[src/rtl/mod_dds_seq.sv]
`default_nettype none
// ============================================================================
// Module   : mod_dds_seq
// Purpose  : Table-driven sequencer for one mod_dds modulated DDS channel.
//            Firmware loads up to NE register profiles into a local
//            flip-flop table and issues start. Each profile is played as:
//            LOAD (drive register set, pulse WE_REG), SETTLE cycles of
//            register settling, RUN (trigger high for DUR cycles), GAP
//            (trigger low). An optional loop wraps back to entry 0.
// Ports    : clk, rstn             clock, asynchronous active-low reset
//            cfg_we/addr/data      table write port (always accepted)
//            cfg_len, cfg_loop     play length and loop flag, sampled at start
//            start, stop           single-cycle start / abort requests
//            WAIT_REG..POFF_REG    mod_dds register set (registered)
//            WE_REG, trigger       mod_dds write strobe and trigger
//            busy, idx, done       status: active, current entry, completion
// Entry    : LSB first: WAIT[BT], FMOD_C0..C5[18], FMOD_G[18], AMOD_C0[16],
//            AMOD_C1[16], POFF[18], DUR[BT]
// Revision : 1.0 - initial release
// ============================================================================
module mod_dds_seq #(
    parameter int BT     = 16,
    parameter int NE     = 8,
    parameter int AW     = 3,
    parameter int SETTLE = 2,
    parameter int GAP    = 2
) (
    input  logic                 clk,
    input  logic                 rstn,
    input  logic                 cfg_we,
    input  logic [AW-1:0]        cfg_addr,
    input  logic [2*BT+176-1:0]  cfg_data,
    input  logic [AW:0]          cfg_len,
    input  logic                 cfg_loop,
    input  logic                 start,
    input  logic                 stop,
    output logic [BT-1:0]        WAIT_REG,
    output logic [17:0]          FMOD_C0_REG,
    output logic [17:0]          FMOD_C1_REG,
    output logic [17:0]          FMOD_C2_REG,
    output logic [17:0]          FMOD_C3_REG,
    output logic [17:0]          FMOD_C4_REG,
    output logic [17:0]          FMOD_C5_REG,
    output logic [17:0]          FMOD_G_REG,
    output logic [15:0]          AMOD_C0_REG,
    output logic [15:0]          AMOD_C1_REG,
    output logic [17:0]          POFF_REG,
    output logic                 WE_REG,
    output logic                 trigger,
    output logic                 busy,
    output logic [AW-1:0]        idx,
    output logic                 done
);

    localparam int EW      = 2*BT + 176;
    localparam int OFF_FC0 = BT;
    localparam int OFF_FG  = BT + 108;
    localparam int OFF_AC0 = BT + 126;
    localparam int OFF_AC1 = BT + 142;
    localparam int OFF_PO  = BT + 158;
    localparam int OFF_DUR = BT + 176;

    // Counter reload values; SETTLE=0 skips the SETTLE state entirely.
    localparam logic [BT-1:0] c_settle_m1 = BT'((SETTLE > 0) ? SETTLE - 1 : 0);
    localparam logic [BT-1:0] c_gap_m1    = BT'(GAP - 1);

    typedef enum logic [2:0] {
        S_IDLE   = 3'd0,
        S_LOAD   = 3'd1,
        S_SETTLE = 3'd2,
        S_RUN    = 3'd3,
        S_GAP    = 3'd4,
        S_FIN    = 3'd5
    } state_t;

    state_t          state_q;
    logic [EW-1:0]   tbl_q [NE];
    logic [AW:0]     len_q;
    logic            loop_q;
    logic [BT-1:0]   dur_q;
    logic [BT-1:0]   cnt_q;

    logic [AW-1:0]   idx_d;
    logic            last_d;
    logic            go_load_d;
    logic [EW-1:0]   ent_d;
    logic [BT-1:0]   ent_dur_d;

    // Profile table: plain flip-flops, no reset, writable at any time.
    always_ff @(posedge clk) begin
        if (cfg_we) begin
            tbl_q[cfg_addr] <= cfg_data;
        end
    end

    // Entry selection for the next LOAD: idx+1 mid-sequence, 0 on start/wrap.
    always_comb begin
        last_d    = (({1'b0, idx} + {{AW{1'b0}}, 1'b1}) >= len_q);
        idx_d     = (state_q == S_GAP && !last_d) ? idx + 1'b1 : '0;
        go_load_d = !stop &&
                    ((state_q == S_IDLE && start && cfg_len != '0) ||
                     (state_q == S_GAP && cnt_q == '0 && (!last_d || loop_q)));
        ent_d     = tbl_q[idx_d];
        ent_dur_d = ent_d[OFF_DUR +: BT];
    end

    always_ff @(posedge clk or negedge rstn) begin
        if (!rstn) begin
            state_q     <= S_IDLE;
            len_q       <= '0;
            loop_q      <= 1'b0;
            dur_q       <= '0;
            cnt_q       <= '0;
            WAIT_REG    <= '0;
            FMOD_C0_REG <= '0;
            FMOD_C1_REG <= '0;
            FMOD_C2_REG <= '0;
            FMOD_C3_REG <= '0;
            FMOD_C4_REG <= '0;
            FMOD_C5_REG <= '0;
            FMOD_G_REG  <= '0;
            AMOD_C0_REG <= '0;
            AMOD_C1_REG <= '0;
            POFF_REG    <= '0;
            WE_REG      <= 1'b0;
            trigger     <= 1'b0;
            busy        <= 1'b0;
            idx         <= '0;
            done        <= 1'b0;
        end else begin
            WE_REG <= 1'b0;
            done   <= 1'b0;

            if (stop && state_q != S_IDLE) begin
                // Abort: no done pulse, trigger drops on this edge.
                state_q <= S_IDLE;
                trigger <= 1'b0;
                busy    <= 1'b0;
            end else begin
                case (state_q)
                    S_IDLE: begin
                        if (start && !stop) begin
                            len_q  <= cfg_len;
                            loop_q <= cfg_loop;
                            busy   <= 1'b1;
                            if (cfg_len == '0) begin
                                state_q <= S_FIN;
                                done    <= 1'b1;
                            end else begin
                                state_q <= S_LOAD;
                            end
                        end
                    end
                    S_LOAD: begin
                        if (SETTLE == 0) begin
                            state_q <= S_RUN;
                            trigger <= 1'b1;
                            cnt_q   <= dur_q - 1'b1;
                        end else begin
                            state_q <= S_SETTLE;
                            cnt_q   <= c_settle_m1;
                        end
                    end
                    S_SETTLE: begin
                        if (cnt_q == '0) begin
                            state_q <= S_RUN;
                            trigger <= 1'b1;
                            cnt_q   <= dur_q - 1'b1;
                        end else begin
                            cnt_q <= cnt_q - 1'b1;
                        end
                    end
                    S_RUN: begin
                        if (cnt_q == '0) begin
                            state_q <= S_GAP;
                            trigger <= 1'b0;
                            cnt_q   <= c_gap_m1;
                        end else begin
                            cnt_q <= cnt_q - 1'b1;
                        end
                    end
                    S_GAP: begin
                        if (cnt_q == '0) begin
                            if (go_load_d) begin
                                state_q <= S_LOAD;
                            end else begin
                                state_q <= S_FIN;
                                done    <= 1'b1;
                            end
                        end else begin
                            cnt_q <= cnt_q - 1'b1;
                        end
                    end
                    S_FIN: begin
                        state_q <= S_IDLE;
                        busy    <= 1'b0;
                    end
                    default: begin
                        state_q <= S_IDLE;
                        trigger <= 1'b0;
                        busy    <= 1'b0;
                    end
                endcase

                // Register set is captured on entry to LOAD so that later
                // table writes cannot disturb the profile being played.
                if (go_load_d) begin
                    idx         <= idx_d;
                    WE_REG      <= 1'b1;
                    WAIT_REG    <= ent_d[0 +: BT];
                    FMOD_C0_REG <= ent_d[OFF_FC0      +: 18];
                    FMOD_C1_REG <= ent_d[OFF_FC0 + 18 +: 18];
                    FMOD_C2_REG <= ent_d[OFF_FC0 + 36 +: 18];
                    FMOD_C3_REG <= ent_d[OFF_FC0 + 54 +: 18];
                    FMOD_C4_REG <= ent_d[OFF_FC0 + 72 +: 18];
                    FMOD_C5_REG <= ent_d[OFF_FC0 + 90 +: 18];
                    FMOD_G_REG  <= ent_d[OFF_FG  +: 18];
                    AMOD_C0_REG <= ent_d[OFF_AC0 +: 16];
                    AMOD_C1_REG <= ent_d[OFF_AC1 +: 16];
                    POFF_REG    <= ent_d[OFF_PO  +: 18];
                    // A zero duration still produces a one-cycle trigger.
                    dur_q       <= (ent_dur_d == '0) ? {{(BT-1){1'b0}}, 1'b1} : ent_dur_d;
                end
            end
        end
    end

endmodule
`default_nettype wire

[config.mk]
export PLATFORM = ihp-sg13g2
export DESIGN_NAME = mod_dds_seq
export DESIGN_NICKNAME = d
export VERILOG_FILES = /design/src/rtl/mod_dds_seq.sv
export SDC_FILE = /design/constraint.sdc
export NUM_CORES = 2
export LEC_CHECK = 0
export BUFFER_PORTS_ARGS = -buffer_cell sg13g2_buf_2
export CELL_PAD_IN_SITES_DETAIL_PLACEMENT = 0
export CELL_PAD_IN_SITES_GLOBAL_PLACEMENT = 1
export CORE_UTILIZATION = 50
export DETAILED_ROUTE_END_ITERATION = 10
export HOLD_SLACK_MARGIN = 0.06
export PLACE_DENSITY = 0.87
export SKIP_LAST_GASP = 1
export SYNTH_ARGS = -nofsm -noshare
export SYNTH_HDL_FRONTEND = slang
export SYNTH_SLANG_ARGS = --single-unit
[constraint.sdc]
create_clock -name clk -period 5.7 [get_ports clk]
set_clock_uncertainty 0.15 [all_clocks]
set_input_delay 0.855 -clock clk [delete_from_list [all_inputs] [get_ports clk]]
set_output_delay 0.855 -clock clk [all_outputs]
set_load 0.02 [all_outputs]
==> flow_summary.ini <==
[finish]
nFillCells = 15400
finalInstanceArea_um2 = 191000
fin_util = 0.596
multi_input_area_um2 = 60000
drive_above_1_share = 0.0848
antenna-diode-count = 0
area_delta_synth_final_pct = 18.2
regArea_um2 = 93200
final_net_count = 9981

[worst_setup_path]
reg2reg_slack_ns = 2.00
cp_common_cell = buf_1
r2r-end = FMOD_C0_REG[14]
critPathMaxStageDelay_ns = 0.42
cp.arrival_ns = 3.89
crit_type = reg2reg
critPathRequiredTime_ns = 5.89
reg2reg_from = idx[2]
start_kind = flip-flop
critPathCapture = FMOD_C0_REG[14]
startpoint = idx[2]
r2r_cells = 17
cpMaxStageDelayCell = a221oi_1
cp.buffers_inverters = 8
critPathMaxFanout = 8
cp.depth = 17
endpoint_kind = flip-flop
cp_cell_sequence = buf_1 > nor2b_2 > or3_1 > a221oi_1 > or2_1 > buf_1 > buf_1 > buf_1 > buf_1 > buf_1 > buf_1 > buf_1 > nand2_1 > nand3_1 > nand4_1 > o21ai_1 > mux2_1
crit_family = buffers and inverters

[power_and_ir_drop]
intPower_uw = 33800
swShare = 0.191
seqPwrFrac = 0.565
cellLeakagePower_uw = 9.47
vdd_drop_max_v = 0.00615
p_switching_uw = 7970
powerDensity_nw_per_um2 = 219
clkPwrFrac = 0.308
p_comb_frac = 0.127
totalPowerFinal_uw = 41800

[route]
drt_wl_total_um = 323000
wl_per_cell_um = 33.0
ant_nets = 0
drc = 0
vias_per_cell = 6.03
drtIter0Drc = 3035
dr.pass1.iters = 5
num_vias = 59000

[sta]
holdWs_ns = 0.142
hold_viol_final = 0
tns_ns = 0
max_freq_ghz = 0.270
fin_crit_ns = 3.70
slew_headroom = 0.641
setup_viol = 0
worstMarginPinSlew_ns = 0.900
drv_slew = 0
fanout_violations = 1
rsz0062_at_grt = false
period_share = 0.650

[die]
rows = 149
initial_core_util = 0.505
io_pins = 420
core_area_um2 = 320000
taps = 0
dieArea_um2 = 363000
die_y_um = 603
die_w_um = 603

[place]
dpl.hpwl_um = 242000
port_buffers = 419
gp_congestion = 0.505
postPlaceCellArea_um2 = 175000

[global_route]
grtUsagemetal2 = 0.264
grt_pass1_vias = 63100
grt-ovfl-total = 0
grt_max_degree = 17
metal3_usage = 0.187
antenna_found_initial = 3
grt_pass1_wl_um = 484000
grt_util_metal4 = 0.00169
track_usage = 0.112
grt-busiest-layer = Metal2

[flow_run]
max-cap-violations = 0

[run_status]
run_status = finished with violations
violations = fanout limit

[clocking]
clock-sinks = 1903
cts-root-buf = buf_16
clk_latency_ns = 0.46
cts_resized = 0
clk_path_buf_depth = 4
path_clk_slew_ns = 0.02
cts_tree = built
cts_buffers = 319
cts_hold_buf = 0
cts_setup_buffers = 0
htreeDepth = 6

[yosys]
synth_top_cell_area_share = 0.578
synth.top_cells.by_area = dfrbpq_1, mux2_1, nand2_1
yosysTopAreaCell = dfrbpq_1
synth_area_um2 = 161000
synthFlopType = dfrbpq_1
ys_ff_latch = 1903
ys_types = 41
seq_area_frac_synth = 0.578
yosys_warnings = 1
syn_inst = 7332
syn_avg_cell_area_um2 = 22.0

[min_path]
worstHoldPathType = reg2reg
state kept, by name (all words and copies together), names as in the netlist, 18 cells and up:
signal / count
FMOD_C5_REG: 18
tbl_q: 1664
FMOD_C1_REG: 18
POFF_REG: 18
FMOD_C0_REG: 18
FMOD_C4_REG: 18
FMOD_C2_REG: 18
FMOD_G_REG: 18
FMOD_C3_REG: 18
cells in the mapped netlist (7+ instances only):
cell      number
nand3_1      391
nor2_1        48
mux2_1      2067
nand2b_1     211
and2_1         8
buf_8         68
nor4_1        13
a22oi_1       30
xnor2_1        8
nand2_1      822
inv_1         50
a21oi_1       24
buf_1        456
nor3_1        10
a21o_1        27
buf_4         99
dfrbpq_1    1903
buf_2        139
o21ai_1      484
or2_1        198
xor2_1         7
nand4_1      199
a221oi_1      15
worst min-delay path: stages, from the launching register on:
cell	delay (ns)
dfrbpq_1	0.18
o21ai_1	0.04
o21ai_1	0.04
cells by family after synthesis:
group | count (synthesis) | synth area share
other | 1 | 0.0000450
AO/OA/AOI/OAI | 584 | 0.0344
buffers and inverters | 817 | 0.0499
multiplexers | 2069 | 0.233
flip-flops | 1903 | 0.578
AND/OR/NAND/NOR | 1943 | 0.103
XOR/XNOR | 15 | 0.00135
power by group through the flow:
| stage | clock network [uW] | registers [uW] | logic [uW] |
|---|---|---|---|
| global placement | 0 | 23600 | 5160 |
| detailed placement | 0 | 23700 | 5270 |
| global route | 13400 | 23800 | 5790 |
| finish | 12800 | 23600 | 5310 |
| floorplan | 0 | 23500 | 3730 |
| CTS | 12900 | 23600 | 5320 |
routing by layer:
layer   vias up  wire length [um]
Metal3     1010            148000
Metal1    30200                 -
Metal4       10              6820
Metal2    27800            168000
Metal5        -               228
metrics by stage:
step | setup WS (ns) | std cells
after CTS | 2.02 | 9777
after global placement | 2.20 | 9439
after detailed placement | 2.06 | 9439
after global routing | 1.73 | 9777
final | 2.00 | 9777
after floorplan | 3.59 | 8995
area by class of cell:
cell class | count | share of cell area
repair buffers | 1209 | 0.0510
inverters | 52 | 0.00152
multi-input cells | 4611 | 0.315
tie cells | 1664 | 0.0634
flip-flops and latches | 1903 | 0.489
clock inverters | 1 | 0.0000286
clock buffers | 337 | 0.0802
cell usage in the layout (no fill, tap or decap), types with 13 or more instances in the layout:
master,count
nor4_1,13
inv_1,51
or2_1,198
o21ai_1,484
a21o_1,27
nand2_1,822
a22oi_1,30
tiehi,1664
nor2_1,48
dfrbpq_1,1903
mux2_1,2067
a221oi_1,15
buf_1,741
nand2b_1,211
nand4_1,199
a21oi_1,24
nand3_1,391
buf_16,337
buf_2,455
worst min path at each step:
stage | endpoint | cells after the start | from
3_5_place_dp | cnt_q[2] | 2 | cnt_q[2]
6_report | cnt_q[13] | 2 | cnt_q[13]
2_1_floorplan | cnt_q[2] | 2 | cnt_q[2]
3_3_place_gp | cnt_q[2] | 2 | cnt_q[2]
5_1_grt | cnt_q[2] | 2 | cnt_q[2]
4_1_cts | cnt_q[13] | 2 | cnt_q[13]
No activity file was read; power rests on OpenSTA's default activity.
